Note: the PDK is modified. The flow below ran on ASAP7 with modified .lib files, in which the cells' delays, pin capacitances and power were randomly rescaled. The results are therefore not those of the original ASAP7. The other PDK files (.lef, .gds, wire RC) are unchanged.

===== src/rtl/time_set_ctrl_pkg.sv =====
// Shared definitions for the front-panel time/date setting controller:
// edit state encoding, field indices, per-field ranges, 48-bit packing
// offsets and the days-in-month helper.
package time_set_pkg;

    typedef enum logic [2:0] {
        RUN    = 3'd0,
        SEL_YR = 3'd1,
        SEL_MO = 3'd2,
        SEL_DY = 3'd3,
        SEL_HR = 3'd4,
        SEL_MI = 3'd5,
        SEL_SE = 3'd6,
        COMMIT = 3'd7
    } tsc_state_t;

    // Field indices as seen on edit_field; FLD_NONE means "not editing".
    localparam logic [2:0] FLD_YR   = 3'd0;
    localparam logic [2:0] FLD_MO   = 3'd1;
    localparam logic [2:0] FLD_DY   = 3'd2;
    localparam logic [2:0] FLD_HR   = 3'd3;
    localparam logic [2:0] FLD_MI   = 3'd4;
    localparam logic [2:0] FLD_SE   = 3'd5;
    localparam logic [2:0] FLD_NONE = 3'd7;
    localparam int         NUM_FIELDS = 6;

    // Key bit positions on sw_in.
    localparam int KEY_MODE = 0;
    localparam int KEY_UP   = 1;
    localparam int KEY_DOWN = 2;
    localparam int KEY_OK   = 3;
    localparam int NUM_KEYS = 4;

    // Per-field limits (day upper bound is refined by days_in_month).
    localparam logic [7:0] YR_MIN = 8'd0;
    localparam logic [7:0] YR_MAX = 8'd99;
    localparam logic [7:0] MO_MIN = 8'd1;
    localparam logic [7:0] MO_MAX = 8'd12;
    localparam logic [7:0] DY_MIN = 8'd1;
    localparam logic [7:0] DY_MAX = 8'd31;
    localparam logic [7:0] HR_MIN = 8'd0;
    localparam logic [7:0] HR_MAX = 8'd23;
    localparam logic [7:0] MI_MIN = 8'd0;
    localparam logic [7:0] MI_MAX = 8'd59;
    localparam logic [7:0] SE_MIN = 8'd0;
    localparam logic [7:0] SE_MAX = 8'd59;

    // Power-up value: year 0 (2000), January 1st, 00:00:00.
    localparam logic [47:0] TIME_RESET = {8'd0, 8'd1, 8'd1, 8'd0, 8'd0, 8'd0};

    // LSB of field f inside the packed {yr,mo,dy,hr,mi,se} word.
    function automatic int field_lsb(input int f);
        return 40 - 8 * f;
    endfunction

    function automatic logic [7:0] field_min(input logic [2:0] f);
        logic [7:0] v;
        case (f)
            FLD_YR:  v = YR_MIN;
            FLD_MO:  v = MO_MIN;
            FLD_DY:  v = DY_MIN;
            FLD_HR:  v = HR_MIN;
            FLD_MI:  v = MI_MIN;
            default: v = SE_MIN;
        endcase
        return v;
    endfunction

    function automatic logic [7:0] field_max(input logic [2:0] f);
        logic [7:0] v;
        case (f)
            FLD_YR:  v = YR_MAX;
            FLD_MO:  v = MO_MAX;
            FLD_DY:  v = DY_MAX;
            FLD_HR:  v = HR_MAX;
            FLD_MI:  v = MI_MAX;
            default: v = SE_MAX;
        endcase
        return v;
    endfunction

    // Year is an offset from 2000, so every multiple of 4 is a leap year.
    function automatic logic [7:0] days_in_month(input logic [7:0] year,
                                                 input logic [7:0] month);
        logic [7:0] dim;
        case (month)
            8'd2:                    dim = ((year % 8'd4) == 8'd0) ? 8'd29 : 8'd28;
            8'd4, 8'd6, 8'd9, 8'd11: dim = 8'd30;
            default:                 dim = 8'd31;
        endcase
        return dim;
    endfunction

endpackage


===== src/rtl/time_set_ctrl_if.sv =====
// Bundle of the controller's panel, counter and display signals.
// slave = the controller, master = whatever drives keys/time and consumes results.
interface time_set_ctrl_if;
    logic        en_1hz;
    logic [3:0]  sw_in;
    logic [47:0] cur_time;
    logic        set_time;
    logic [47:0] bin_time;
    logic        edit_active;
    logic [2:0]  edit_field;
    logic [47:0] edit_time;
    logic [5:0]  blank_mask;

    modport master (
        output en_1hz, sw_in, cur_time,
        input  set_time, bin_time, edit_active, edit_field, edit_time, blank_mask
    );

    modport slave (
        input  en_1hz, sw_in, cur_time,
        output set_time, bin_time, edit_active, edit_field, edit_time, blank_mask
    );
endinterface


===== src/rtl/time_set_ctrl_key_debounce.sv =====
// One key: 2-FF synchroniser, stability counter, one-cycle pulse on the
// accepted rising edge. Releases are debounced too but raise no event.
module key_debounce #(
    parameter int DEBOUNCE_CYC = 500000
) (
    input  logic clk,
    input  logic rst,
    input  logic key_raw,
    output logic key_press
);
    localparam int CNT_W = (DEBOUNCE_CYC > 1) ? $clog2(DEBOUNCE_CYC + 1) : 1;

    logic [1:0]       sync_reg;
    logic             stable_reg;
    logic [CNT_W-1:0] cnt_reg;
    logic             press_reg;

    // Count consecutive samples differing from the accepted level; accept on the Nth.
    always_ff @(posedge clk or posedge rst) begin
        if (rst) begin
            sync_reg   <= 2'b00;
            stable_reg <= 1'b0;
            cnt_reg    <= '0;
            press_reg  <= 1'b0;
        end else begin
            sync_reg  <= {sync_reg[0], key_raw};
            press_reg <= 1'b0;
            if (sync_reg[1] == stable_reg) begin
                cnt_reg <= '0;
            end else if (cnt_reg == CNT_W'(DEBOUNCE_CYC - 1)) begin
                stable_reg <= sync_reg[1];
                cnt_reg    <= '0;
                press_reg  <= sync_reg[1];
            end else begin
                cnt_reg <= cnt_reg + 1'b1;
            end
        end
    end

    assign key_press = press_reg;
endmodule


===== src/rtl/time_set_ctrl.sv =====
// Front-panel time/date setting controller. Debounces the MODE/UP/DOWN/OK
// keys, edits a snapshot of the live time field by field, and loads the
// date/time counter with a one-cycle set_time strobe on confirm.
// Optional macro TSC_BLINK_EN: blink the field under edit via blank_mask.
module time_set_ctrl
    import time_set_pkg::*;
#(
    parameter int DEBOUNCE_CYC = 500000,
    parameter int TIMEOUT_S    = 30
) (
    input  logic            clk,
    input  logic            rst,
    time_set_ctrl_if.slave  bus
);
    localparam int TICK_W = $clog2(TIMEOUT_S + 1);

    logic [NUM_KEYS-1:0] press_vec;
    logic                any_press;
    logic                ok_win, mode_win, up_win, down_win;

    tsc_state_t          state_reg;
    logic [47:0]         edit_time_reg;
    logic [47:0]         bin_time_reg;
    logic [2:0]          edit_field_reg;
    logic                edit_active_reg;
    logic                set_time_reg;
    logic [TICK_W-1:0]   tick_reg;

    logic [7:0]          fld_cur [NUM_FIELDS];
    logic [7:0]          fld_new [NUM_FIELDS];
    logic [7:0]          step_cur, step_lo, step_hi, step_new, step_dim;
    logic [47:0]         step_time;
    logic [5:0]          blank_mask_w;

    genvar gi;

    // One debouncer per key.
    generate
        for (gi = 0; gi < NUM_KEYS; gi++) begin : g_key
            key_debounce #(.DEBOUNCE_CYC(DEBOUNCE_CYC)) u_key_debounce (
                .clk       (clk),
                .rst       (rst),
                .key_raw   (bus.sw_in[gi]),
                .key_press (press_vec[gi])
            );
        end
    endgenerate

    // Same-cycle presses resolve OK > MODE > UP > DOWN; any press still resets the timeout.
    assign any_press = |press_vec;
    assign ok_win    = press_vec[KEY_OK];
    assign mode_win  = press_vec[KEY_MODE] & ~press_vec[KEY_OK];
    assign up_win    = press_vec[KEY_UP]   & ~press_vec[KEY_OK] & ~press_vec[KEY_MODE];
    assign down_win  = press_vec[KEY_DOWN] & ~press_vec[KEY_OK] & ~press_vec[KEY_MODE]
                     & ~press_vec[KEY_UP];

    // Unpack the working copy into per-field bytes.
    generate
        for (gi = 0; gi < NUM_FIELDS; gi++) begin : g_unpack
            assign fld_cur[gi] = edit_time_reg[field_lsb(gi) +: 8];
        end
    endgenerate

    // Next working copy for an UP/DOWN step on the selected field, with day clamping.
    always_comb begin
        step_cur = 8'd0;
        for (int i = 0; i < NUM_FIELDS; i++) begin
            if (edit_field_reg == 3'(i)) step_cur = fld_cur[i];
        end
        step_lo = field_min(edit_field_reg);
        step_hi = (edit_field_reg == FLD_DY) ? days_in_month(fld_cur[FLD_YR], fld_cur[FLD_MO])
                                             : field_max(edit_field_reg);
        if (up_win) step_new = (step_cur >= step_hi) ? step_lo : step_cur + 8'd1;
        else        step_new = (step_cur <= step_lo) ? step_hi : step_cur - 8'd1;
        for (int i = 0; i < NUM_FIELDS; i++) begin
            fld_new[i] = (edit_field_reg == 3'(i)) ? step_new : fld_cur[i];
        end
        // A shorter month (or a non-leap February) pulls the day down with it.
        step_dim = days_in_month(fld_new[FLD_YR], fld_new[FLD_MO]);
        if ((edit_field_reg == FLD_YR || edit_field_reg == FLD_MO) && fld_new[FLD_DY] > step_dim)
            fld_new[FLD_DY] = step_dim;
        step_time = {fld_new[0], fld_new[1], fld_new[2], fld_new[3], fld_new[4], fld_new[5]};
    end

    // Edit state machine with registered outputs and the inactivity timeout.
    always_ff @(posedge clk or posedge rst) begin
        if (rst) begin
            state_reg       <= RUN;
            edit_time_reg   <= TIME_RESET;
            bin_time_reg    <= TIME_RESET;
            edit_field_reg  <= FLD_NONE;
            edit_active_reg <= 1'b0;
            set_time_reg    <= 1'b0;
            tick_reg        <= '0;
        end else begin
            set_time_reg <= 1'b0;
            case (state_reg)
                RUN: begin
                    if (mode_win) begin
                        edit_time_reg   <= bus.cur_time;
                        state_reg       <= SEL_YR;
                        edit_field_reg  <= FLD_YR;
                        edit_active_reg <= 1'b1;
                        tick_reg        <= '0;
                    end
                end
                COMMIT: begin
                    state_reg       <= RUN;
                    edit_field_reg  <= FLD_NONE;
                    edit_active_reg <= 1'b0;
                end
                default: begin
                    if (ok_win) begin
                        state_reg    <= COMMIT;
                        set_time_reg <= 1'b1;
                        bin_time_reg <= edit_time_reg;
                        tick_reg     <= '0;
                    end else if (mode_win) begin
                        state_reg      <= (state_reg == SEL_SE) ? SEL_YR
                                                                : tsc_state_t'(state_reg + 3'd1);
                        edit_field_reg <= (edit_field_reg == FLD_SE) ? FLD_YR
                                                                     : edit_field_reg + 3'd1;
                        tick_reg       <= '0;
                    end else if (up_win || down_win) begin
                        edit_time_reg <= step_time;
                        tick_reg      <= '0;
                    end else if (any_press) begin
                        tick_reg <= '0;
                    end else if (bus.en_1hz) begin
                        if (tick_reg == TICK_W'(TIMEOUT_S - 1)) begin
                            state_reg       <= RUN;
                            edit_field_reg  <= FLD_NONE;
                            edit_active_reg <= 1'b0;
                            tick_reg        <= '0;
                        end else begin
                            tick_reg <= tick_reg + 1'b1;
                        end
                    end
                end
            endcase
        end
    end

`ifdef TSC_BLINK_EN
    logic blink_reg;

    // Blink phase: toggles each second while editing, restarts dark on any press.
    always_ff @(posedge clk or posedge rst) begin
        if (rst) begin
            blink_reg <= 1'b0;
        end else if (any_press || !edit_active_reg) begin
            blink_reg <= 1'b0;
        end else if (bus.en_1hz) begin
            blink_reg <= ~blink_reg;
        end
    end

    generate
        for (gi = 0; gi < NUM_FIELDS; gi++) begin : g_blank
            assign blank_mask_w[gi] = blink_reg && (edit_field_reg == 3'(gi));
        end
    endgenerate
`else
    assign blank_mask_w = 6'b0;
`endif

    assign bus.set_time    = set_time_reg;
    assign bus.bin_time    = bin_time_reg;
    assign bus.edit_active = edit_active_reg;
    assign bus.edit_field  = edit_field_reg;
    assign bus.edit_time   = edit_time_reg;
    assign bus.blank_mask  = blank_mask_w;
endmodule


===== src/flat_wrapper.sv =====
// flat-port wrapper written by rule: the top's interface ports become plain ports
module time_set_ctrl_flat import time_set_pkg::*;
#(
    parameter int DEBOUNCE_CYC = 500000,
    parameter int TIMEOUT_S    = 30
)
  (clk, rst, bus_en_1hz, bus_sw_in, bus_cur_time, bus_set_time, bus_bin_time, bus_edit_active, bus_edit_field, bus_edit_time, bus_blank_mask);
  time_set_ctrl_if bus_i ();
  input  logic clk;
  input  logic rst;
  input wire logic [$bits(bus_i.en_1hz)-1:0] bus_en_1hz;
  input wire logic [$bits(bus_i.sw_in)-1:0] bus_sw_in;
  input wire logic [$bits(bus_i.cur_time)-1:0] bus_cur_time;
  output wire logic [$bits(bus_i.set_time)-1:0] bus_set_time;
  output wire logic [$bits(bus_i.bin_time)-1:0] bus_bin_time;
  output wire logic [$bits(bus_i.edit_active)-1:0] bus_edit_active;
  output wire logic [$bits(bus_i.edit_field)-1:0] bus_edit_field;
  output wire logic [$bits(bus_i.edit_time)-1:0] bus_edit_time;
  output wire logic [$bits(bus_i.blank_mask)-1:0] bus_blank_mask;
  assign bus_i.en_1hz = bus_en_1hz;
  assign bus_i.sw_in = bus_sw_in;
  assign bus_i.cur_time = bus_cur_time;
  assign bus_set_time = bus_i.set_time;
  assign bus_bin_time = bus_i.bin_time;
  assign bus_edit_active = bus_i.edit_active;
  assign bus_edit_field = bus_i.edit_field;
  assign bus_edit_time = bus_i.edit_time;
  assign bus_blank_mask = bus_i.blank_mask;
  time_set_ctrl #(.DEBOUNCE_CYC(DEBOUNCE_CYC), .TIMEOUT_S(TIMEOUT_S)) u_core (.clk(clk), .rst(rst), .bus(bus_i));
endmodule

===== config.mk =====
export PLATFORM = asap7
export DESIGN_NAME = time_set_ctrl_flat
export DESIGN_NICKNAME = d
export VERILOG_FILES = /design/src/rtl/time_set_ctrl_pkg.sv /design/src/rtl/time_set_ctrl_if.sv /design/src/rtl/time_set_ctrl_key_debounce.sv /design/src/rtl/time_set_ctrl.sv /design/src/flat_wrapper.sv
export SDC_FILE = /design/constraint.sdc
export NUM_CORES = 1
export LEC_CHECK = 0
export ABC_AREA = 1
export BUFFER_PORTS_ARGS = -buffer_cell BUFx2_ASAP7_75t_R
export CAP_MARGIN = 20
export CORE_MARGIN = 1
export CORE_UTILIZATION = 25
export CORNER = WC
export CTS_CLUSTER_SIZE = 16
export DETAILED_ROUTE_END_ITERATION = 10
export PLACE_DENSITY_LB_ADDON = 0.12
export SLEW_MARGIN = 0
export SYNTH_ARGS = -nofsm -noshare
export SYNTH_HDL_FRONTEND = slang
export SYNTH_SLANG_ARGS = --single-unit
export WC_NLDM_LIB_FILES = /design/modified/asap7sc7p5t_AO_RVT_SS_nldm_211120.lib /design/modified/asap7sc7p5t_INVBUF_RVT_SS_nldm_220122.lib /design/modified/asap7sc7p5t_OA_RVT_SS_nldm_211120.lib /design/modified/asap7sc7p5t_SIMPLE_RVT_SS_nldm_211120.lib /design/modified/asap7sc7p5t_SEQ_RVT_SS_nldm_220123.lib

===== constraint.sdc =====
# times in ps, capacitances in fF
create_clock -name clk -period 2070 [get_ports clk]
set_input_delay 0 -clock clk [delete_from_list [all_inputs] [get_ports clk]]
set_output_delay 0 -clock clk [all_outputs]
set_load 2 [all_outputs]

===== asap7_excerpts/config.mk =====
# Some lines of asap7/config.mk
# The design's config.mk overrides what is set with ?=.
export DONT_USE_CELLS          = *x1p*_ASAP7* *xp*_ASAP7*
export DONT_USE_CELLS          += SDF* ICG*
export IO_PLACER_H             ?= M4
export IO_PLACER_V             ?= M5
export MIN_ROUTING_LAYER       ?= M2
export MIN_CLK_ROUTING_LAYER   ?= M4
export MAX_ROUTING_LAYER       ?= M7

===== asap7_excerpts/tech.lef =====
# Some lines of asap7/lef/asap7_tech_1x_201209.lef
LAYER M1
  TYPE ROUTING ;
  DIRECTION VERTICAL ;
  PITCH 0.036 ;
  WIDTH 0.018 ;
END M1
LAYER M2
  TYPE ROUTING ;
  DIRECTION HORIZONTAL ;
  WIDTH 0.018 ;
  PITCH 0.045 0.036 ;
END M2
LAYER M3
  TYPE ROUTING ;
  DIRECTION VERTICAL ;
  PITCH 0.036 ;
  WIDTH 0.018 ;
END M3
LAYER M4
  TYPE ROUTING ;
  DIRECTION HORIZONTAL ;
  PITCH 0.048 ;
  WIDTH 0.024 ;
END M4
LAYER M5
  TYPE ROUTING ;
  DIRECTION VERTICAL ;
  PITCH 0.048 ;
  WIDTH 0.024 ;
END M5
LAYER M6
  TYPE ROUTING ;
  DIRECTION HORIZONTAL ;
  PITCH 0.064 ;
  WIDTH 0.032 ;
END M6
LAYER M7
  TYPE ROUTING ;
  DIRECTION VERTICAL ;
  PITCH 0.064 ;
  WIDTH 0.032 ;
  TYPE ROUTING ;
  DIRECTION VERTICAL ;
END M7
# Some lines of asap7/lef/asap7sc7p5t_28_R_1x_220121a.lef
SITE asap7sc7p5t
  CLASS CORE ;
  SIZE 0.054 BY 0.270 ;
END asap7sc7p5t

===== asap7_excerpts/setRC.tcl =====
# Some lines of asap7/setRC.tcl
# kohm/um and fF/um, for estimates until the routed wires are extracted.
set_layer_rc -layer M2 -resistance 4.62311E-02 -capacitance 1.84542E-01
set_layer_rc -layer M3 -resistance 3.63251E-02 -capacitance 1.53955E-01
set_layer_rc -layer M4 -resistance 2.03083E-02 -capacitance 1.89434E-01
set_layer_rc -layer M5 -resistance 1.93005E-02 -capacitance 1.71593E-01
set_layer_rc -layer M6 -resistance 1.18619E-02 -capacitance 1.76146E-01
set_layer_rc -layer M7 -resistance 1.25311E-02 -capacitance 1.47030E-01
set_wire_rc -signal -resistance 3.23151E-02 -capacitance 1.73323E-01
set_wire_rc -clock -resistance 5.13971E-02 -capacitance 1.44549E-01

===== asap7_excerpts/modified/cells.lib =====
/* Modified .lib (not the original ASAP7 values) */
/* Excerpt of the modified library that the flow read. It holds, for a selection of cell families,
   the type with the most instances after synthesis. Some cells of the worst setup path after
   synthesis are included. Some of that path's arcs have their delay table, with only the index
   points near the path's slews and loads. The other tables are samples, cut to their first index
   points. Units and nominal conditions, the same in each file, are given once. Other cells,
   attributes and tables are omitted. */
/* /design/modified/asap7sc7p5t_AO_RVT_SS_nldm_211120.lib (modified) */
library (asap7sc7p5t_AO_RVT_SS_nldm_211120) {
  delay_model : table_lookup;
  capacitive_load_unit (1,ff);
  leakage_power_unit : "1pW";
  time_unit : "1ps";
  voltage_unit : "1V";
  input_threshold_pct_fall : 50;
  input_threshold_pct_rise : 50;
  nom_voltage : 0.63;
  output_threshold_pct_fall : 50;
  output_threshold_pct_rise : 50;
  slew_lower_threshold_pct_fall : 10;
  slew_lower_threshold_pct_rise : 10;
  slew_upper_threshold_pct_fall : 90;
  slew_upper_threshold_pct_rise : 90;
  lu_table_template (delay_template_7x7_x1) {
    variable_1 : input_net_transition;
    variable_2 : total_output_net_capacitance;
  }
  power_lut_template (power_template_7x7_x1) {
    variable_1 : input_transition_time;
    variable_2 : total_output_net_capacitance;
  }
  cell (AO21x1_ASAP7_75t_R) {
    area : 0.08748;
    leakage_power () {
      value : 3765.55;
    }
    pin (Y) {
      direction : output;
      function : "(A1 * A2) + (B)";
      max_capacitance : 46.08;
      internal_power () {
        related_pin : "B";
        when : "(!A1 * !A2)";
        rise_power (power_template_7x7_x1) {
          index_1 ("5, 10, 20");
          index_2 ("0.72, 1.44");
          values ( \
            "0.0974295, 0.100626", \
            "0.0946073, 0.0979271", \
            "0.0894184, 0.0923558" \
          );
        }
      }
    }
    pin (A1) {
      direction : input;
      capacitance : 0.391025;
    }
    pin (A2) {
      direction : input;
      capacitance : 0.401472;
    }
    pin (B) {
      direction : input;
      capacitance : 0.402147;
    }
  }
  cell (AOI21x1_ASAP7_75t_R) {
    area : 0.11664;
    pin (Y) {
      direction : output;
      function : "(!A1 * !B) + (!A2 * !B)";
      max_capacitance : 23.04;
      timing () {
        related_pin : "A1";
        timing_sense : negative_unate;
        timing_type : combinational;
        cell_rise (delay_template_7x7_x1) {
          index_1 ("10, 20, 40, 80");
          index_2 ("0.72, 1.44");
          values ( \
            "20.7365, 27.0747", \
            "23.8661, 30.2376", \
            "28.4365, 35.906", \
            "34.6132, 43.9857" \
          );
        }
      }
    }
    pin (A1) {
      direction : input;
      capacitance : 0.782382;
    }
    pin (A2) {
      direction : input;
      capacitance : 0.672868;
    }
    pin (B) {
      direction : input;
      capacitance : 0.810426;
    }
  }
}
/* /design/modified/asap7sc7p5t_INVBUF_RVT_SS_nldm_220122.lib (modified) */
library (asap7sc7p5t_INVBUF_RVT_SS_nldm_211120) {
  lu_table_template (delay_template_7x7_x1) {
    variable_1 : input_net_transition;
    variable_2 : total_output_net_capacitance;
  }
  power_lut_template (power_template_7x7_x1) {
    variable_1 : input_transition_time;
    variable_2 : total_output_net_capacitance;
  }
  cell (BUFx2_ASAP7_75t_R) {
    area : 0.0729;
    leakage_power () {
      value : 4186.7;
    }
    pin (Y) {
      direction : output;
      function : "A";
      max_capacitance : 92.16;
    }
    pin (A) {
      direction : input;
      capacitance : 0.34442;
    }
  }
  cell (BUFx6f_ASAP7_75t_R) {
    area : 0.1458;
    pin (Y) {
      direction : output;
      function : "A";
      max_capacitance : 184.32;
      timing () {
        related_pin : "A";
        timing_sense : positive_unate;
        timing_type : combinational;
        cell_fall (delay_template_7x7_x1) {
          index_1 ("20, 40, 80, 160");
          index_2 ("2.88, 5.76, 11.52");
          values ( \
            "50.1263, 56.015, 65.8383", \
            "62.0985, 68.0274, 77.7992", \
            "79.728, 86.1027, 96.4576", \
            "102.984, 110.028, 121.102" \
          );
        }
      }
    }
    pin (A) {
      direction : input;
      capacitance : 0.761083;
    }
  }
  cell (INVx1_ASAP7_75t_R) {
    area : 0.04374;
    leakage_power () {
      value : 1180.95;
    }
    pin (Y) {
      direction : output;
      function : "!A";
      max_capacitance : 46.08;
      timing () {
        related_pin : "A";
        timing_sense : negative_unate;
        timing_type : combinational;
        cell_fall (delay_template_7x7_x1) {
          index_1 ("10, 20, 40");
          index_2 ("0.72, 1.44");
          values ( \
            "15.9612, 21.4253", \
            "21.1809, 27.4485", \
            "28.561, 37.4183" \
          );
        }
      }
      internal_power () {
        related_pin : "A";
        rise_power (power_template_7x7_x1) {
          index_1 ("5, 10");
          index_2 ("0.72, 1.44, 2.88");
          values ( \
            "0.16587, 0.16843, 0.170251", \
            "0.161128, 0.164778, 0.166924" \
          );
        }
      }
    }
    pin (A) {
      direction : input;
      capacitance : 0.572978;
    }
  }
}
/* /design/modified/asap7sc7p5t_OA_RVT_SS_nldm_211120.lib (modified) */
library (asap7sc7p5t_OA_RVT_SS_nldm_211120) {
  lu_table_template (delay_template_7x7_x1) {
    variable_1 : input_net_transition;
    variable_2 : total_output_net_capacitance;
  }
  cell (OA21x2_ASAP7_75t_R) {
    area : 0.10206;
    leakage_power () {
      value : 5665.19;
    }
    pin (Y) {
      direction : output;
      function : "(A1 * B) + (A2 * B)";
      max_capacitance : 92.16;
    }
    pin (A1) {
      direction : input;
      capacitance : 0.507875;
    }
    pin (A2) {
      direction : input;
      capacitance : 0.537495;
    }
    pin (B) {
      direction : input;
      capacitance : 0.526292;
    }
  }
  cell (OAI21x1_ASAP7_75t_R) {
    area : 0.11664;
    pin (Y) {
      direction : output;
      function : "(!A1 * !A2) + (!B)";
      max_capacitance : 46.08;
      timing () {
        related_pin : "A1";
        timing_sense : negative_unate;
        timing_type : combinational;
        cell_fall (delay_template_7x7_x1) {
          index_1 ("20, 40, 80");
          index_2 ("0.72, 1.44");
          values ( \
            "14.4147, 17.9204", \
            "17.9391, 22.0894", \
            "23.0167, 28.4098" \
          );
        }
      }
    }
    pin (A1) {
      direction : input;
      capacitance : 1.01796;
    }
    pin (A2) {
      direction : input;
      capacitance : 0.865623;
    }
    pin (B) {
      direction : input;
      capacitance : 1.15588;
    }
  }
}
/* /design/modified/asap7sc7p5t_SIMPLE_RVT_SS_nldm_211120.lib (modified) */
library (asap7sc7p5t_SIMPLE_RVT_SS_nldm_211120) {
  lu_table_template (delay_template_7x7_x1) {
    variable_1 : input_net_transition;
    variable_2 : total_output_net_capacitance;
  }
  cell (AND3x1_ASAP7_75t_R) {
    area : 0.08748;
    leakage_power () {
      value : 3573.49;
    }
    pin (Y) {
      direction : output;
      function : "(A * B * C)";
      max_capacitance : 46.08;
    }
    pin (A) {
      direction : input;
      capacitance : 0.515748;
    }
    pin (B) {
      direction : input;
      capacitance : 0.480465;
    }
    pin (C) {
      direction : input;
      capacitance : 0.479722;
    }
  }
  cell (AND3x2_ASAP7_75t_R) {
    area : 0.10206;
    pin (Y) {
      direction : output;
      function : "(A * B * C)";
      max_capacitance : 92.16;
      timing () {
        related_pin : "A";
        timing_sense : positive_unate;
        timing_type : combinational;
        cell_rise (delay_template_7x7_x1) {
          index_1 ("20, 40, 80");
          index_2 ("1.44, 2.88");
          values ( \
            "48.9776, 56.4592", \
            "56.1439, 63.6105", \
            "68.4304, 76.0585" \
          );
        }
      }
    }
    pin (A) {
      direction : input;
      capacitance : 0.515184;
    }
    pin (B) {
      direction : input;
      capacitance : 0.478913;
    }
    pin (C) {
      direction : input;
      capacitance : 0.509689;
    }
  }
  cell (NAND2x1_ASAP7_75t_R) {
    area : 0.08748;
    leakage_power () {
      value : 2733.33;
    }
    pin (Y) {
      direction : output;
      function : "(!A) + (!B)";
      max_capacitance : 46.08;
    }
    pin (A) {
      direction : input;
      capacitance : 0.850907;
    }
    pin (B) {
      direction : input;
      capacitance : 0.850488;
    }
  }
  cell (NAND3x2_ASAP7_75t_R) {
    area : 0.2916;
    pin (Y) {
      direction : output;
      function : "(!A) + (!B) + (!C)";
      max_capacitance : 92.16;
      timing () {
        related_pin : "A";
        timing_sense : negative_unate;
        timing_type : combinational;
        cell_rise (delay_template_7x7_x1) {
          index_1 ("20, 40");
          index_2 ("1.44, 2.88, 5.76, 11.52");
          values ( \
            "31.0449, 39.001, 54.2694, 84.0143", \
            "40.6456, 50.0723, 65.211, 95.2492" \
          );
        }
      }
    }
    pin (A) {
      direction : input;
      capacitance : 2.26986;
    }
    pin (B) {
      direction : input;
      capacitance : 2.21653;
    }
    pin (C) {
      direction : input;
      capacitance : 2.02977;
    }
  }
  cell (NOR2x1_ASAP7_75t_R) {
    area : 0.08748;
    leakage_power () {
      value : 2069.37;
    }
    pin (Y) {
      direction : output;
      function : "(!A * !B)";
      max_capacitance : 46.08;
    }
    pin (A) {
      direction : input;
      capacitance : 0.705154;
    }
    pin (B) {
      direction : input;
      capacitance : 0.716741;
    }
  }
  cell (NOR2x2_ASAP7_75t_R) {
    area : 0.1458;
    pin (Y) {
      direction : output;
      function : "(!A * !B)";
      max_capacitance : 92.16;
      timing () {
        related_pin : "B";
        timing_sense : negative_unate;
        timing_type : combinational;
        cell_fall (delay_template_7x7_x1) {
          index_1 ("10, 20, 40");
          index_2 ("1.44, 2.88");
          values ( \
            "20.4199, 26.759", \
            "26.5385, 33.0213", \
            "35.2988, 44.1838" \
          );
        }
      }
    }
    pin (A) {
      direction : input;
      capacitance : 1.3576;
    }
    pin (B) {
      direction : input;
      capacitance : 1.44541;
    }
  }
  cell (OR3x1_ASAP7_75t_R) {
    area : 0.08748;
    leakage_power () {
      value : 2944.26;
    }
    pin (Y) {
      direction : output;
      function : "(A) + (B) + (C)";
      max_capacitance : 46.08;
      timing () {
        related_pin : "A";
        timing_sense : positive_unate;
        timing_type : combinational;
        cell_rise (delay_template_7x7_x1) {
          index_1 ("5, 10, 20");
          index_2 ("0.72, 1.44");
          values ( \
            "19.6358, 24.6103", \
            "21.4159, 26.4148", \
            "24.9659, 29.9383" \
          );
        }
      }
    }
    pin (A) {
      direction : input;
      capacitance : 0.505245;
    }
    pin (B) {
      direction : input;
      capacitance : 0.470031;
    }
    pin (C) {
      direction : input;
      capacitance : 0.47051;
    }
  }
  cell (TIEHIx1_ASAP7_75t_R) {
    area : 0.04374;
    leakage_power () {
      value : 1.57993;
    }
    pin (H) {
      direction : output;
      function : "1";
    }
  }
  cell (XNOR2x2_ASAP7_75t_R) {
    area : 0.16038;
    leakage_power () {
      value : 4099.95;
    }
    pin (Y) {
      direction : output;
      function : "(A * B) + (!A * !B)";
      max_capacitance : 92.16;
      timing () {
        related_pin : "A";
        timing_sense : positive_unate;
        timing_type : combinational;
        when : "B";
        cell_rise (delay_template_7x7_x1) {
          index_1 ("5, 10, 20");
          index_2 ("1.44, 2.88");
          values ( \
            "55.7508, 66.0396", \
            "58.0645, 68.357", \
            "62.6246, 72.8982" \
          );
        }
      }
    }
    pin (A) {
      direction : input;
      capacitance : 0.775884;
    }
    pin (B) {
      direction : input;
      capacitance : 0.73856;
    }
  }
}
/* /design/modified/asap7sc7p5t_SEQ_RVT_SS_nldm_220123.lib (modified) */
library (asap7sc7p5t_SEQ_RVT_SS_nldm_220123) {
  lu_table_template (delay_template_7x7) {
    variable_1 : input_net_transition;
    variable_2 : total_output_net_capacitance;
  }
  power_lut_template (passive_power_template_7x1) {
    variable_1 : input_transition_time;
  }
  cell (DFFASRHQNx1_ASAP7_75t_R) {
    area : 0.37908;
    leakage_power () {
      value : 5886.45;
    }
    pin (QN) {
      direction : output;
      function : "IQN";
      max_capacitance : 46.08;
      timing () {
        related_pin : "CLK";
        timing_sense : non_unate;
        timing_type : rising_edge;
        cell_fall (delay_template_7x7) {
          index_1 ("5, 10, 20");
          index_2 ("0.72, 1.44, 2.88");
          values ( \
            "128.552, 143.517, 166.23", \
            "131.484, 146.483, 169.2", \
            "137.406, 152.368, 175.093" \
          );
        }
      }
    }
    pin (CLK) {
      direction : input;
      capacitance : 0.394924;
      internal_power () {
        when : "(!D * !RESETN * !SETN * !QN)";
        rise_power (passive_power_template_7x1) {
          index_1 ("5, 10, 20");
          values ( \
            "0.307789, 0.305509, 0.301899" \
          );
        }
      }
    }
    pin (D) {
      direction : input;
      capacitance : 0.480308;
    }
    pin (RESETN) {
      direction : input;
      capacitance : 0.640663;
    }
    pin (SETN) {
      direction : input;
      capacitance : 0.934033;
    }
    ff (IQN,IQNN) {
      clear : "!SETN";
      clocked_on : "CLK";
      next_state : "!D";
      preset : "!RESETN";
    }
  }
}

Results with the modified .lib:
== Word-level counts from Yosys, hierarchy flattened ==
Index checks and enable logic that the tools add are counted.
Cells by class
  add/subtract/negate cells: 9
  reduce and logical (&&, ||, !) cells: 38
  equality and inequality tests: 37
  magnitude comparators: 3
  bitwise logic cells: 15
  multiplexer cells: 80
Operators with widths (number)
  $mux 48: 4
  $mux 19: 8
  $mux 8: 17
  $pmux 48 s2: 1
  $add 19x1->19 const B: 4
  $eq 19x19->1 const B: 4
  $mux 3: 16
  $mux 5: 7
  $eq 8x3->1 const B: 4
  $eq 8x4->1 const B: 4
  $pmux 8 s2: 2
  $reduce_and 6->1: 5
  $pmux 7 s3: 1
  $mux 1: 20
  $eq 8x2->1 const B: 2
  $logic_not 8->1: 2
  $eq 3x3->1 const B: 4
  $ne 3x3->1 const B: 4
  $pmux 3 s2: 2
  $reduce_bool 3->1: 4
  $reduce_or 4->1: 3
  $pmux 5 s2: 1
  $reduce_and 2->1: 5
  $reduce_and 5->1: 2
  other kinds (29): 56
Storage, ports and cells
  input port bits: 55
  register bits after elaboration: 201
  output and inout port bits: 107
  logic and storage cells: 209

== Depth between registers and ports, before layout ==
  word-level depth: 21
  gate-level depth with buffers: 25

== Cells and area by module ==
From an unflattened synthesis, not the netlist that was laid out.
Second synthesis, totals
  cell total of the unflattened synthesis: 1470
  area total of the unflattened synthesis: 191.144 um2
Modules (own cells, without submodules)
  time_set_ctrl: area an instance 118.069 um2, cells an instance 962, seq. area each 41.320 um2, instances 1
  key_debounce: area an instance 18.269 um2, cells an instance 127, seq. area each 8.719 um2, instances 4

== Worst setup path after synthesis ==
OpenSTA, ideal clock, no wires.
  path type: reg2reg
  start point: reg u_core.edit_field_reg[0] (netlist: u_core.bus.edit_field[0])
  end point: reg u_core.edit_time_reg[25] (netlist: u_core.bus.edit_time[25])
  data arrival time: 1062.2 ps
  data required time: 2004.5 ps
  period minus slack after synthesis: 1127.7 ps
  path slack: 942.3 ps
  stages on the path, launching flop included: 23
  library setup time: 65.5 ps
  cells stage by stage: DFFASRHQNx1 > BUFx6f > BUFx6f > NAND3x2 > BUFx12f > OAI22x1 > NOR3x1 > AND3x1 > AND3x2 > BUFx12f > NOR2x2 > OAI21x1 > OAI21x1 > OAI21x1 > OAI21x1 > NOR2x1 > AND3x2 > INVx1 > AOI21x1 > OAI21x1 > NOR2x1 > OAI21x1 > OAI21x1
Between the ends
  longest elaborated chain between the ends: 21
RTL lines
  start, declared: RTL line time_set_ctrl.sv:24  | logic [2:0] edit_field_reg;
  start signal, assigned: RTL line time_set_ctrl.sv:121  | edit_field_reg <= (edit_field_reg == FLD_SE) ? FLD_YR
  $logic_not 3->1
  $mux 8 (6 in a row): RTL line time_set_ctrl.sv:68  | if (edit_field_reg == 3'(i)) step_cur = fld_cur[i];
  $sub 8x1->8, or another cell as far along: RTL line time_set_ctrl.sv:74  | else step_new = (step_cur <= step_lo) ? step_hi : step_cur - 8'd1;
  $mux 8, on equally long branches: RTL line time_set_ctrl.sv:74, time_set_ctrl.sv:73
  $mux 8: RTL line time_set_ctrl.sv:73  | if (up_win) step_new = (step_cur >= step_hi) ? step_lo : step_cur + 8'd1;
  $mux 8: RTL line time_set_ctrl.sv:76  | fld_new[i] = (edit_field_reg == 3'(i)) ? step_new : fld_cur[i];
  $eq 8x3->1, or another cell as far along: RTL line time_set_ctrl_pkg.sv:86  | case (month)
  $reduce_or 4->1 or $mux 1 (tied branches): RTL line time_set_ctrl_pkg.sv:86, time_set_ctrl_pkg.sv:87
  $pmux 8 s2: RTL line time_set_ctrl_pkg.sv:86
  $gt 8x8->1: RTL line time_set_ctrl.sv:80  | if ((edit_field_reg == FLD_YR || edit_field_reg == FLD_MO) && fld_new[FLD_DY] > step_dim)
  $logic_and 1x1->1: RTL line time_set_ctrl.sv:80
  $mux 8 *: RTL line time_set_ctrl.sv:80
  $mux 48 *: RTL line time_set_ctrl.sv:124  | end else if (up_win || down_win) begin
  $mux 48 *: RTL line time_set_ctrl.sv:118  | end else if (mode_win) begin
  $mux 48 *: RTL line time_set_ctrl.sv:113  | if (ok_win) begin
  $pmux 48 s2 *: RTL line time_set_ctrl.sv:97  | case (state_reg)
  end signal, assigned: RTL line time_set_ctrl.sv:100  | edit_time_reg <= bus.cur_time;
  end signal, assigned: RTL line time_set_ctrl.sv:125  | edit_time_reg <= step_time;
  end, declared: RTL line time_set_ctrl.sv:22  | logic [47:0] edit_time_reg;
Mark *: on every way between the ends. The rest lies on a longest branch, timed or not. The select of a mux whose other input is x is not followed.
A chain may end at the register's enable or synchronous reset.

== Final worst setup path ==
  start point: reg u_core.edit_field_reg[1] (netlist: u_core.bus.edit_field[1])
  end point: reg u_core.edit_time_reg[25] (netlist: u_core.bus.edit_time[25])
The elaborated chain is that of the path after synthesis.

== Cells and area after synthesis, for the excerpt's cell types ==
Cells by type
  INVx1: number 242, area of all instances 10.585 um2
  DFFASRHQNx1: number 201, area of all instances 76.195 um2
  AO21x1: number 116, area of all instances 10.148 um2
  BUFx2: number 110, area of all instances 8.019 um2
  AND3x1: number 106, area of all instances 9.273 um2
  OA21x2: number 70, area of all instances 7.144 um2
  OAI21x1: number 63, area of all instances 7.348 um2
  NAND2x1: number 63, area of all instances 5.511 um2
  AOI21x1: number 45, area of all instances 5.249 um2
  OR3x1: number 39, area of all instances 3.412 um2
  NOR2x1: number 34, area of all instances 2.974 um2
  BUFx6f: number 6, area of all instances 0.875 um2
  XNOR2x2: number 5, area of all instances 0.802 um2
  NOR2x2: number 3, area of all instances 0.437 um2
  AND3x2: number 3, area of all instances 0.306 um2
  NAND3x2: number 1, area of all instances 0.292 um2
  TIEHIx1: number 1, area of all instances 0.044 um2
  types not in the excerpt (24): number 225, area of all instances 25.559 um2
  total: number 1333, area of all instances 174.173 um2

== Cell delays on the worst setup path before layout ==
OpenSTA, ideal clock, no wires.
Start of the path
  path type: reg2reg
  clock arrival at the launching flip-flop: 0.0 ps
Arcs
  DFFASRHQNx1: timing arc CLK->QN, transitions rise->fall, slew at the input 0.0 ps, load capacitance 0.76 fF, arc delay 126.5 ps
  BUFx6f: timing arc A->Y, transitions fall->fall, slew at the input 56.9 ps, load capacitance 4.49 fF, arc delay 73.0 ps
  BUFx6f: timing arc A->Y, transitions fall->fall, slew at the input 28.9 ps, load capacitance 6.53 fF, arc delay 62.7 ps
  NAND3x2: timing arc A->Y, transitions fall->rise, slew at the input 32.3 ps, load capacitance 4.82 fF, arc delay 56.0 ps
  BUFx12f: timing arc A->Y, transitions rise->rise, slew at the input 89.1 ps, load capacitance 8.57 fF, arc delay 79.3 ps
  OAI22x1: timing arc A2->Y, transitions rise->fall, slew at the input 35.4 ps, load capacitance 1.77 fF, arc delay 27.0 ps
  NOR3x1: timing arc C->Y, transitions fall->rise, slew at the input 52.5 ps, load capacitance 2.03 fF, arc delay 61.6 ps
  AND3x1: timing arc B->Y, transitions rise->rise, slew at the input 84.0 ps, load capacitance 0.98 fF, arc delay 59.3 ps
  AND3x2: timing arc A->Y, transitions rise->rise, slew at the input 28.7 ps, load capacitance 1.48 fF, arc delay 52.3 ps
  BUFx12f: timing arc A->Y, transitions rise->rise, slew at the input 26.7 ps, load capacitance 8.11 fF, arc delay 52.6 ps
  NOR2x2: timing arc B->Y, transitions rise->fall, slew at the input 29.9 ps, load capacitance 0.86 fF, arc delay 27.8 ps
  OAI21x1: timing arc A2->Y, transitions fall->rise, slew at the input 34.5 ps, load capacitance 1.15 fF, arc delay 25.0 ps
  OAI21x1: timing arc B->Y, transitions rise->fall, slew at the input 31.9 ps, load capacitance 3.09 fF, arc delay 31.0 ps
  OAI21x1: timing arc A2->Y, transitions fall->rise, slew at the input 39.1 ps, load capacitance 4.03 fF, arc delay 44.9 ps
  OAI21x1: timing arc B->Y, transitions rise->fall, slew at the input 70.5 ps, load capacitance 1.16 fF, arc delay 29.8 ps
  NOR2x1: timing arc B->Y, transitions fall->rise, slew at the input 32.1 ps, load capacitance 1.03 fF, arc delay 36.3 ps
  AND3x2: timing arc A->Y, transitions rise->rise, slew at the input 46.2 ps, load capacitance 1.59 fF, arc delay 58.8 ps
  INVx1: timing arc A->Y, transitions rise->fall, slew at the input 27.4 ps, load capacitance 0.78 fF, arc delay 24.5 ps
  AOI21x1: timing arc A1->Y, transitions fall->rise, slew at the input 24.3 ps, load capacitance 0.87 fF, arc delay 26.2 ps
  OAI21x1: timing arc A2->Y, transitions rise->fall, slew at the input 34.9 ps, load capacitance 3.49 fF, arc delay 31.2 ps
  NOR2x1: timing arc B->Y, transitions fall->rise, slew at the input 48.3 ps, load capacitance 1.02 fF, arc delay 41.4 ps
  OAI21x1: timing arc A1->Y, transitions rise->fall, slew at the input 53.1 ps, load capacitance 1.16 fF, arc delay 22.4 ps
  OAI21x1: timing arc B->Y, transitions fall->rise, slew at the input 23.7 ps, load capacitance 0.48 fF, arc delay 12.8 ps
At the end point
  data arrival time: 1062.2 ps
  data required time: 2004.5 ps
  path slack: 942.3 ps

Results with the modified .lib:
==> results.txt <==
----------------------------------------------------
[Yosys]
  Most common cell in the synthesized netlist ... INVx1
  Most instantiated cells after synthesis ... INVx1, DFFASRHQNx1, AO21x1, BUFx2, AND3x1
  Mean instance size in the synthesized netlist ... 0.131 um2
  Dominant cell type by area after synthesis ... DFFASRHQNx1
  Synth warn ... 1
  Sequential area share after synthesis ... 0.437
  Post-synthesis sequential element count ... 201
  Distinct cell type count after synthesis ... 41
  Number of instances in the synthesized netlist ... 1333
  Most used flip-flop cell after synthesis ... DFFASRHQNx1
  Portion of synthesized cell area occupied by the leading cell type ... 0.437
  Async set or reset register ratio after synthesis ... 1.00
  Post-Synthesis Cell Area ... 174 um2
  Synth area leaders ... DFFASRHQNx1, INVx1, AO21x1

[Power and ir drop]
  Power density normalized to cell area ... 2580 mW/mm2
  Worst-case vdd ir drop ... 1010 uV
  Reported leakage power ... 4930 nW

[Placement]
  Total placed instance area ... 194 um2
  Count of input and output buffers ... 155
  Routability-driven placement congestion ratio ... 0.565
  Number of placed instances with taps included ... 1828
  Final HPWL from detailed placement ... 3.57 mm
  Setup Slack @ Placement ... 756 ps

[STA]
  Fin. Hold Viols ... 0
  Final worst clock skew ... 23.3 ps
  Fin Setup TNS ... 0 ps
  Achievable frequency ... 0.727 GHz
  Least-Margin Pin Slew ... 273 ps
  Number of max-slew violations in the final report ... 0
  Final worst slack ... 694 ps
  Clock period minus worst slack ... 1376 ps
  RSZ-0062 raised after global routing ... false
  Tcrit/Tclk final ... 0.665
  Final setup viols ... 0
  Relative slew slack ... 0.147

[Floorplanning]
  Total core area ... 690 um2
  Ports ... 162
  Number of standard-cell rows in the floorplan ... 97
  Die W ... 28.4 um
  Die height ... 28.4 um
  Effective utilization at floorplan ... 0.252
  Total die area ... 806 um2

[Setup path]
  Critical path fanouts, max ... 19
  Worst path required time ... 2252 ps
  Worst R2R Start ... u_core.bus.edit_field[1]$_DFFE_PP1P_
  Critical Path Source Type ... register
  Crit-path most repeated cell ... OAI21x1
  Longest individual stage delay on the worst path ... 248 ps
  Worst endpoint data arrival time ... 1558 ps
  Crit Path Class ... reg2reg
  Cell with the biggest individual delay on the critical path ... DFFASRHQNx1
  CP cell instances ... AND2x2 > NAND2x2 > BUFx6f > NAND2x1 > INVx1 > NOR2x1 > OAI22x1 > AND3x1 > OAI21x1 > AND2x2 > OAI21x1 > OAI21x1 > OAI21x1 > NOR2x1 > AND3x2 > INVx1 > AOI21x1 > OAI21x1 > NOR2x1 > OAI21x1 > BUFx2 > OAI21x1
  Critical path capture point type ... register
  Worst setup path start ... u_core.bus.edit_field[1]$_DFFE_PP1P_

[GRT]
  Total routing usage reported by global routing ... 0.0709
  Wire length of the first global-routing pass ... 7.13 mm
  Total grt overflow ... 0
  Pin count of the biggest net entering global routing ... 51
  Number of global-route vias before repair ... 12300

[Clock network]
  H-tree levels ... 1
  CTS tree ... built
  Maximum root-to-sink buffer count ... 3
  TritonCTS Buffers ... 20
  Root cell of the clock tree ... BUFx8
  Clock transition at path regs ... 37 ps
  Number of clock sinks seen by CTS ... 201
  Post_cts resized ... 0
  Clock latency on the worst-skew pair ... 229 ps

[Routing]
  Final ANT Viol Nets ... 0
  Routed WL ... 4.85 mm
  Router iterations before antenna repair ... 4
  Via density ... 6.46
  Total via count in the routed design ... 13500
  Count of routing violations after the opening detailed-route iteration ... 272
  DRC Markers ... 0
  WL/cell ... 2.32 um

[Final layout]
  Filler-free cell count of the finished design ... 2088
  Flip-flop count of the largest register, all copies and words added ... 76
  Number of nets at the end of the flow ... 1888
  Area added between synthesis and finish ... 25.2%
  Fraction of layout cells with a size suffix above 1 ... 0.347
  Post-route design area ... 218 um2
  Antenna fix cells ... 0

[Hold path]
  Min-delay src ... bus_cur_time[9]
  Hold crit path type ... in2reg

[Flow run]
  Max capacitance violation total ... 0

[Outcome]
  Result of the run ... finished clean

----------------------------------------------------
## layout by cell type (no fill, tap or decap), drive strengths merged, types with 3 or more instances in the layout
cell type / instances
INV: 258
XNOR2: 5
NAND2: 65
OR2: 12
AND5: 3
OA21: 70
TIEHI: 201
AO21: 116
XOR2: 5
OR4: 7
AND3: 109
AO22: 11
OAI22: 24
AOI21: 45
AND4: 6
AOI22: 31
DFFASRHQN: 201
NOR2: 37
OR3: 41
NOR3: 3
TIELO: 6
AND2: 90
BUF: 421
OR5: 6
OAI21: 63
## metrics by stage
stage	power, W	util	hold WS (ps)
3_3_place_gp	0.000413	0.281	16.9
4_1_cts	0.000566	0.316	0.545
5_1_grt	0.000583	0.316	3.52
2_1_floorplan	0.000366	-	-30.2
3_5_place_dp	0.000412	0.281	17.4
6_report	0.000562	0.316	12.1
## final cells by class
cell class | instances | area [um2]
clock buffer | 24 | 6.62
clock inverter | 10 | 1.27
fill | 3457 | 472
inverter | 250 | 11.2
multi-input combinational | 756 | 76.4
sequential | 201 | 76.2
tap | 243 | 7.09
tie | 207 | 9.05
timing repair buffer | 397 | 30.1
## where the power goes
group | internal, W | leakage [nW] | total (W) | switching (W)
logic | 0.000155 | 3980 | 0.000307 | 0.000147
clock network | 0.0000854 | 343 | 0.000121 | 0.0000354
registers | 0.000117 | 609 | 0.000134 | 0.0000165
total | 0.000358 | 4930 | 0.000562 | 0.000199
## path summary, 6_finish.rpt
kind	to	slack (ps)	depth (start not counted)
worst max-delay path	u_core.bus.edit_time[25]$_DFFE_PP0P_	694	22
worst min-delay path	u_core.bus.edit_time[9]$_DFFE_PP0P_	12	7
worst max register to register	u_core.bus.edit_time[25]$_DFFE_PP0P_	694	22
worst min register to register	u_core.g_key[1].u_key_debounce.sync_reg[1]$_DFF_PP0_	110	1
max in group asynchronous	u_core.bus.bin_time[24]$_DFFE_PP1P_	1608	9
min in group asynchronous	u_core.g_key[0].u_key_debounce.cnt_reg[15]$_DFF_PP0_	38	7
## layer usage
metal	up-vias	track usage	routed length, um
M7	-	0	0
M6	0	0	0
M5	2	0.0116	123
M4	130	0.0153	330
M3	593	0.146	2360
M2	7695	0.172	2030
M1	5069	-	-
## cells by family after synthesis
family,after synthesis,share of synthesized area
DFF,201,0.437
xor gates and xnor gates,10,0.00921
buffers and inverters,374,0.123
other,2,0.000502
AOI/OAI and AO/OA,366,0.231
and+or+nand+nor,380,0.199
## repair_timing
action,in CTS,in global routing
hold buffers,226,0
setup endpoints to repair,0,0
hold endpoints to repair,167,0
setup buffers,0,0
## critical path: cells and delay by family, from the launching register on
kind / cells / cell delay (ps)
buffers and inverters: 4 / 229
AND/OR/NAND/NOR: 9 / 536
AO/OA/AOI/OAI: 9 / 306
flip-flops: 1 / 248
Power figures use the tool's default switching activity.
